<file path="src/rtl/debounce_edge.sv">
// Debounces one asynchronous pushbutton/switch input: synchroniser, counter-qualified
// four-state FSM, registered level plus single-cycle rise/fall pulses.
module debounce_edge #(
  parameter int unsigned SYNC_STAGES     = 2,
  parameter int unsigned CNT_WIDTH       = 16,
  parameter int unsigned DEBOUNCE_CYCLES = 50000
) (
  input  logic clock,
  input  logic rst_asyn,
  input  logic enable,
  input  logic btn_in,
  output logic btn_level,
  output logic rise_pulse,
  output logic fall_pulse,
  output logic busy
);

  typedef enum logic [1:0] {
    IDLE_LOW   = 2'd0,
    CHECK_HIGH = 2'd1,
    IDLE_HIGH  = 2'd2,
    CHECK_LOW  = 2'd3
  } state_t;

  localparam logic [CNT_WIDTH-1:0] N = CNT_WIDTH'(DEBOUNCE_CYCLES);

  logic [SYNC_STAGES-1:0] r_sync;
  logic                   w_sync_out;
  state_t                 r_state, w_state_nxt;
  logic [CNT_WIDTH-1:0]   r_cnt, w_cnt_nxt;
  logic                   w_rise_nxt, w_fall_nxt;
  logic                   r_level, r_rise, r_fall, r_busy;

  assign w_sync_out = r_sync[SYNC_STAGES-1];

  always_ff @(posedge clock or posedge rst_asyn) begin
    if (rst_asyn) r_sync <= '0;
    else          r_sync <= {r_sync[SYNC_STAGES-2:0], btn_in};
  end

  always_ff @(posedge clock or posedge rst_asyn) begin
    if (rst_asyn) begin
      r_state <= IDLE_LOW;
      r_cnt   <= '0;
    end else begin
      r_state <= w_state_nxt;
      r_cnt   <= w_cnt_nxt;
    end
  end

  always_comb begin
    w_state_nxt = r_state;
    w_cnt_nxt   = '0;
    w_rise_nxt  = 1'b0;
    w_fall_nxt  = 1'b0;
    case (r_state)
      IDLE_LOW: begin
        if (enable && w_sync_out) begin
          w_state_nxt = CHECK_HIGH;
          w_cnt_nxt   = CNT_WIDTH'(1);
        end
      end
      CHECK_HIGH: begin
        if (!enable || !w_sync_out) begin
          w_state_nxt = IDLE_LOW;
        end else if (r_cnt == N) begin
          w_state_nxt = IDLE_HIGH;
          w_rise_nxt  = 1'b1;
        end else begin
          w_cnt_nxt = r_cnt + CNT_WIDTH'(1);
        end
      end
      IDLE_HIGH: begin
        if (enable && !w_sync_out) begin
          w_state_nxt = CHECK_LOW;
          w_cnt_nxt   = CNT_WIDTH'(1);
        end
      end
      CHECK_LOW: begin
        if (!enable || w_sync_out) begin
          w_state_nxt = IDLE_HIGH;
        end else if (r_cnt == N) begin
          w_state_nxt = IDLE_LOW;
          w_fall_nxt  = 1'b1;
        end else begin
          w_cnt_nxt = r_cnt + CNT_WIDTH'(1);
        end
      end
      default: w_state_nxt = IDLE_LOW;
    endcase
  end

  // Outputs decoded from the next state into their own flops so they change on the
  // same edge as the state while having no combinational path from any input.
  always_ff @(posedge clock or posedge rst_asyn) begin
    if (rst_asyn) begin
      r_level <= 1'b0;
      r_rise  <= 1'b0;
      r_fall  <= 1'b0;
      r_busy  <= 1'b0;
    end else begin
      r_level <= (w_state_nxt == IDLE_HIGH) || (w_state_nxt == CHECK_LOW);
      r_rise  <= w_rise_nxt;
      r_fall  <= w_fall_nxt;
      r_busy  <= (w_state_nxt == CHECK_HIGH) || (w_state_nxt == CHECK_LOW);
    end
  end

  assign btn_level  = r_level;
  assign rise_pulse = r_rise;
  assign fall_pulse = r_fall;
  assign busy       = r_busy;

endmodule

</file>
<file path="config.mk">
export PLATFORM = asap7
export DESIGN_NAME = debounce_edge
export DESIGN_NICKNAME = d
export VERILOG_FILES = /design/src/rtl/debounce_edge.sv
export SDC_FILE = /design/constraint.sdc
export NUM_CORES = 1
export LEC_CHECK = 0
export ABC_AREA = 1
export BUFFER_PORTS_ARGS = -buffer_cell BUFx2_ASAP7_75t_R
export CAP_MARGIN = 20
export CELL_PAD_IN_SITES_DETAIL_PLACEMENT = 0
export CELL_PAD_IN_SITES_GLOBAL_PLACEMENT = 2
export CORE_MARGIN = 1.2
export CORE_UTILIZATION = 39
export CORNER = BC
export CTS_BUF_LIST = BUFx4_ASAP7_75t_R
export CTS_CLUSTER_DIAMETER = 10
export DETAILED_ROUTE_END_ITERATION = 12
export GPL_TIMING_DRIVEN = 0
export HOLD_SLACK_MARGIN = 12.0
export PLACE_DENSITY_LB_ADDON = 0.1
export SYNTH_ARGS = -nofsm -noshare
export SYNTH_HDL_FRONTEND = slang
export SYNTH_SLANG_ARGS = --single-unit
</file>
<file path="constraint.sdc">
# times in ps, capacitances in fF
create_clock -name clock -period 195 [get_ports clock]
set_clock_uncertainty 20 [all_clocks]
set_input_delay 9.75 -clock clock [delete_from_list [all_inputs] [get_ports clock]]
set_output_delay 9.75 -clock clock [all_outputs]
set_load 10 [all_outputs]
</file>
==> results.py, run 1 <==
metrics = {
    "status": {
        "status": "finished clean",
    },
    "route": {
        "m2_length_um": 153,
        "drtIter0Drc": 15,
        "wl_m3_um": 174,
        "drc_errors": 0,
        "dr.pass1.iters": 2,
        "vias_per_cell": 5.19,
        "m4_length_um": 7,
        "wl_um": 344,
        "ant_nets": 0,
        "wl_per_cell_um": 1.34,
        "top_layer_used": "M5",
        "num_vias": 1333,
    },
    "setup_path": {
        "worstPathRequired_ps": 203,
        "r2r_start": "r_cnt[0]",
        "crit_path_start_kind": "flop",
        "worstRegToRegCells": 6,
        "reg2reg_setup_slack_ps": 3,
        "worstPathCellList": "AND2x4 > NAND2x2 > NOR2x2 > AOI21x1 > BUFx3 > AND3x4",
        "cp_data_arrival_time_ps": 200,
        "end_kind": "flop",
        "path_class": "reg -> reg",
        "timing.rr.end": "r_cnt[4]",
        "slowest_delay_ps": 55,
        "slowest_stage": "DFFASRHQNx1",
        "crit_fanout": 5,
    },
    "sta": {
        "rsz0062_at_grt": "true",
        "slew_headroom_pct": 76.8,
        "min_period_ps": 192,
        "setup_viol": 0,
        "hold_viol_final": 0,
        "slew_viol_final": 0,
        "worstMarginPinSlew_ps": 74.3,
        "maxClockFrequency_mhz": 5200,
        "fin_crit_sh_pct": 98.7,
    },
    "placement": {
        "portBuffers": 7,
        "dp_hpwl_um": 245,
        "numPlacedInstances": 216,
        "gp_congestion": 0.520,
    },
    "synthesis": {
        "syn_area_um2": 20.3,
        "yosys_register_bits": 22,
        "ys_types": 24,
        "synth_cells": 136,
        "ys_seq_area_share_pct": 41.2,
        "yosys_warnings": 1,
        "syn_area_per_cell_um2": 0.149,
    },
    "pwr": {
        "fin_total_pwr_mw": 0.229,
        "p_leak_nw": 14.9,
        "irDropWorstVdd_mv": 2.82,
        "power.density_nw_per_um2": 8500,
    },
    "die": {
        "die_w_um": 9.61,
        "die_area_um2": 92.3,
        "die_y_um": 9.61,
        "coreArea_um2": 50.0,
        "rows": 26,
        "start_util_pct": 40.5,
        "io_pins": 8,
    },
    "global_route": {
        "grt-ovfl-total": 0,
        "grt_max_degree": 23,
        "grt_pass1_vias": 1284,
        "track_usage_pct": 5.09,
        "grt_pass1_wl_um": 580,
    },
    "layout": {
        "seq_area_um2": 8.34,
        "nFillCells": 282,
        "nets": 210,
        "n_antenna_cell": 0,
        "layout.cells.non_filler": 257,
        "syn_to_final_growth_pct": 33.0,
        "drive_gt1_share_pct": 44.4,
        "multiInputGateArea_um2": 11.0,
    },
    "clocking": {
        "clockRootBuffer": "BUFx4",
        "clk_pin_slew_worst_paths_ps": 19,
        "cts_tree": "built",
        "clock_path_buffers": 2,
        "clock-sinks": 22,
        "clk_latency_ps": 40,
        "cts_htree_levels": 1,
        "cts_made_buffers": 3,
    },
    "min_path": {
        "min_delay_path_depth": 7,
        "hold_end": "r_sync[0]",
        "hold_path.class": "in -> reg",
        "min_from": "btn_in",
    },
    "run": {
        "max_cap_violations": 0,
    },
}
## cell usage after synthesis
| cell type | instances | share of area, % |
|---|---|---|
| DFFASRHQNx1 | 22 | 41 |
| NOR2x1 | 14 | 6.0 |
| AOI21x1 | 4 | 2.3 |
| AND4x1 | 6 | 3.0 |
| OR2x2 | 3 | 1.3 |
| INVx2 | 5 | 1.4 |
| NAND3x2 | 1 | 1.4 |
| NAND2x2 | 2 | 1.4 |
| NOR2x2 | 6 | 4.3 |
| AO21x1 | 1 | 0.43 |
| XNOR2x2 | 3 | 2.4 |
| AND2x4 | 2 | 1.4 |
| OR4x1 | 1 | 0.50 |
| OA22x2 | 1 | 0.72 |
| OAI21x1 | 8 | 4.6 |
| NAND3x1 | 5 | 4.0 |
| TIEHIx1 | 1 | 0.22 |
| INVx1 | 18 | 3.9 |
| AND2x2 | 6 | 2.6 |
| OA21x2 | 1 | 0.50 |
| NOR3x1 | 2 | 1.6 |
| BUFx6f | 1 | 0.72 |
| AND3x4 | 7 | 7.1 |
| NAND2x1 | 16 | 6.9 |
## worst max-delay path by stage
stage          startpoint         to
6_report         r_cnt[0]   r_cnt[4]
2_1_floorplan  r_state[1]  r_cnt[13]
3_3_place_gp    r_cnt[11]  r_cnt[13]
5_1_grt          r_cnt[0]  r_cnt[13]
4_1_cts          r_cnt[0]  r_cnt[13]
3_5_place_dp    r_cnt[11]  r_cnt[13]
## metal layers
layer / vias up / track usage (%)
M1: 543 / -
M2: 764 / 11.6
M3: 17 / 10.4
M4: 9 / 1.13
M5: 0 / 1.51
M6: 0 / 0
M7: - / 0
## stage by stage
step	utilization, %	cell area, um2	hold WS (ps)	worst slack (ps)	TNS [ps]
after floorplan	-	21.2	-20.2	-0.721	-1.84
after global placement	46.5	23.3	-9.11	-12.1	-108
after detailed placement	46.5	23.3	-9.10	-12.0	-107
after CTS	51.8	25.9	17.2	0.00253	0
after global routing	53.8	26.9	17.9	-1.86	-4.62
final	53.8	26.9	17.9	2.58	0
## power by group
part	leakage [nW]	switching [mW]	internal, mW	total [mW]
clock	0.261	0.0569	0.0389	0.0958
combinational	12.3	0.0183	0.0116	0.0299
sequential	2.27	0.00191	0.101	0.103
## registers in the layout, indices dropped and copies added (netlist names)
signal and count:
r_cnt 16, r_state 2, r_sync 2, fall_pulse 1, rise_pulse 1
## placed cells by master (no fill, tap or decap), drive strengths merged
cell type | Yosys | routed
AOI21 | 4 | 4
OR2 | 3 | 3
NAND3 | 6 | 6
TIEHI | 1 | 22
INV | 23 | 24
OAI21 | 8 | 8
NAND2 | 18 | 18
DFFASRHQN | 22 | 22
AND4 | 6 | 6
AO21 | 1 | 1
OA21 | 1 | 1
NOR3 | 2 | 2
AND2 | 8 | 8
OA22 | 1 | 1
AND3 | 7 | 7
BUF | 1 | 48
XNOR2 | 3 | 3
NOR2 | 20 | 20
OR4 | 1 | 1
## critical path, delay by kind of cell (launching register included)
kind            cells  cell delay (ps)
compound gates      1               19
simple gates        4               63
flops               1               55
buf+inv             1               21
## timing repair
action                                 4_1_cts  5_1_grt
resized for setup                            1        6
pin swaps                                    2        7
endpoints found under the hold margin       29        0
gates cloned                                 0        1
setup buffers                               12        8
setup endpoints to repair                   13       12
hold buffers                                16        0
## logic make-up (layout without fill, tap and decap cells)
kind of cell / Yosys count / in the layout / synth area share (%)
AO/OA/AOI/OAI: 15 / 15 / 8.57
XOR/XNOR: 3 / 3 / 2.38
buffers and inverters: 24 / 72 / 6.05
flip-flops: 22 / 22 / 41.2
other: 1 / 22 / 0.216
AND/OR/NAND/NOR: 71 / 71 / 41.6
## final cells by class
| type | instances | area share, % |
|---|---|---|
| multi-input cells | 89 | 40.8 |
| flip-flops and latches | 22 | 31.0 |
| repair buffers | 44 | 13.0 |
| well taps | 52 | 5.63 |
| inverters | 23 | 4.11 |
| tie cells | 22 | 3.57 |
| clock buffers | 3 | 1.14 |
| plain buffers | 1 | 0.541 |
| clock inverters | 1 | 0.216 |
Note: power is estimated with default switching activity, not from simulation.
==> run 2: changes to the inputs <==
CELL_PAD_IN_SITES_DETAIL_PLACEMENT = unset   (was 0)
CELL_PAD_IN_SITES_GLOBAL_PLACEMENT = unset   (was 2)
CORE_UTILIZATION = 42   (was 39)
PLACE_DENSITY_LB_ADDON = unset   (was 0.1)
==> run 2 against run 1 <==
Net effect: sequential share of layout area rose by 1.1 points; via count fell by 2.6%; combinational power barely moved; worst setup slack got worse by 2.0 ps; utilization rose by 2.4 points; critical endpoint is now r_cnt[10].
==> results.py, run 2 (same netlist as run 1, synthesis figures left out) <==
metrics = {
    "min_path": {
        "min_from": "btn_in",
        "hold_path.class": "in -> reg",
        "hold_end": "r_sync[0]",
        "min_delay_path_depth": 7,
    },
    "sta": {
        "worstMarginPinSlew_ps": 74.0,
        "rsz0062_at_grt": "true",
        "setup_viol": 0,
        "slew_viol_final": 0,
        "maxClockFrequency_mhz": 5140,
        "min_period_ps": 194,
        "post-route-worst-setup-slack_ps": 0.611,
        "hold_viol_final": 0,
        "whs_ps": 18.7,
        "slew_headroom_pct": 76.9,
        "fin_crit_sh_pct": 99.7,
        "finalSetupTns_ps": 0,
    },
    "clocking": {
        "cts_tree": "built",
        "clock-sinks": 22,
        "clk_pin_slew_worst_paths_ps": 19,
        "clk_latency_ps": 40,
        "clockRootBuffer": "BUFx4",
        "cts_made_buffers": 3,
        "clock_path_buffers": 2,
        "cts_htree_levels": 1,
    },
    "setup_path": {
        "crit_path_start_kind": "flop",
        "path_class": "reg -> reg",
        "reg2reg_setup_slack_ps": 0.6,
        "worstPathRequired_ps": 203,
        "r2r_start": "r_cnt[0]",
        "worstRegToRegCells": 6,
        "cp_data_arrival_time_ps": 202,
        "crit_fanout": 5,
        "timing.rr.end": "r_cnt[10]",
        "end_kind": "flop",
    },
    "route": {
        "num_vias": 1298,
        "vias_per_cell": 5.26,
        "wl_um": 333,
        "ant_nets": 0,
        "drc_errors": 0,
        "drtIter0Drc": 9,
        "wl_per_cell_um": 1.35,
        "dr.pass1.iters": 2,
    },
    "placement": {
        "numPlacedInstances": 214,
        "gp_congestion": 0.494,
        "portBuffers": 7,
        "place_ws_ps": -12.2,
        "place_area_um2": 23.2,
        "dp_hpwl_um": 231,
    },
    "die": {
        "die_y_um": 9.34,
        "io_pins": 8,
        "start_util_pct": 43.7,
        "rows": 25,
        "coreArea_um2": 46.3,
        "die_w_um": 9.34,
        "die_area_um2": 87.3,
    },
    "pwr": {
        "power.density_nw_per_um2": 8740,
        "fin_total_pwr_mw": 0.228,
        "irDropWorstVdd_mv": 3.60,
        "p_leak_nw": 13.6,
    },
    "global_route": {
        "track_usage_pct": 4.97,
        "grt_max_degree": 23,
        "grt_pass1_vias": 1284,
        "grt_pass1_wl_um": 568,
        "grt-ovfl-total": 0,
    },
    "layout": {
        "final_cell_mix": "BUFx2, DFFASRHQNx1, TIEHIx1, INVx1, NAND2x1",
        "reg_top3": "r_cnt (16), r_state (2), r_sync (2)",
        "final_core_util_pct": 56.3,
        "finalInstanceArea_um2": 26.0,
        "syn_to_final_growth_pct": 28.6,
        "nets": 202,
        "drive_gt1_share_pct": 41.6,
        "largest-register": "r_cnt",
        "n_antenna_cell": 0,
        "largest_register_ffs": 16,
        "layout.cells.non_filler": 247,
        "layout_commonest_cell": "BUFx2",
    },
    "run": {
        "max_cap_violations": 0,
    },
    "status": {
        "status": "finished clean",
    },
}
==> run 2: what timing repair did <==
action,in CTS,in global routing
setup buffers,10,2
hold buffers,16,0
gates resized for setup,1,5
gates cloned,0,1
pin swaps,2,4
hold endpoints to repair,29,0
endpoints found under the setup margin,13,13
==> run 2: how the worst max path moves through the flow <==
stage / startpoint / to / slack (ps) / cells past startpoint
floorplan: r_state[1] / r_cnt[13] / -0.7 / 7
global placement: r_cnt[11] / r_cnt[13] / -11 / 7
detailed placement: r_cnt[11] / r_cnt[13] / -12 / 7
CTS: r_cnt[0] / r_cnt[13] / 0.05 / 7
global route: r_cnt[9] / r_cnt[2] / -5 / 6
finish: r_cnt[0] / r_cnt[10] / 0.6 / 6
==> run 2: layer usage <==
metal	global-route usage (%)	wire length, um
M3	10.7	175
M6	0	0
M7	0	0
M4	1.07	16
M5	1.31	6
M2	10.9	134
==> run 2: cell type report <==
type / instances / area [um2]
Fill cell: 261 / 20.3
Multi-Input combinational cell: 89 / 10.8
Sequential cell: 22 / 8.34
Timing Repair Buffer: 36 / 2.81
Tap cell: 50 / 1.46
Inverter: 23 / 1.14
Tie cell: 22 / 0.962
Clock buffer: 3 / 0.306
Buffer: 1 / 0.146
Clock inverter: 1 / 0.0583
==> run 2: worst max-delay path: stages, from the launching register on <==
cell	delay, ps
DFFASRHQNx1	53
AND2x2	27
NAND2x2	12
NOR2x2	10
AOI21x1	18
BUFx3	21
AND3x4	19
==> run 2: power breakdown <==
group          internal, mW  switching, mW  leakage, nW  total (mW)
Sequential            0.101        0.00173         2.27       0.103
Combinational        0.0113         0.0184         11.1      0.0297
Clock                0.0389         0.0558        0.261      0.0947
Total                 0.152         0.0759         13.6       0.228
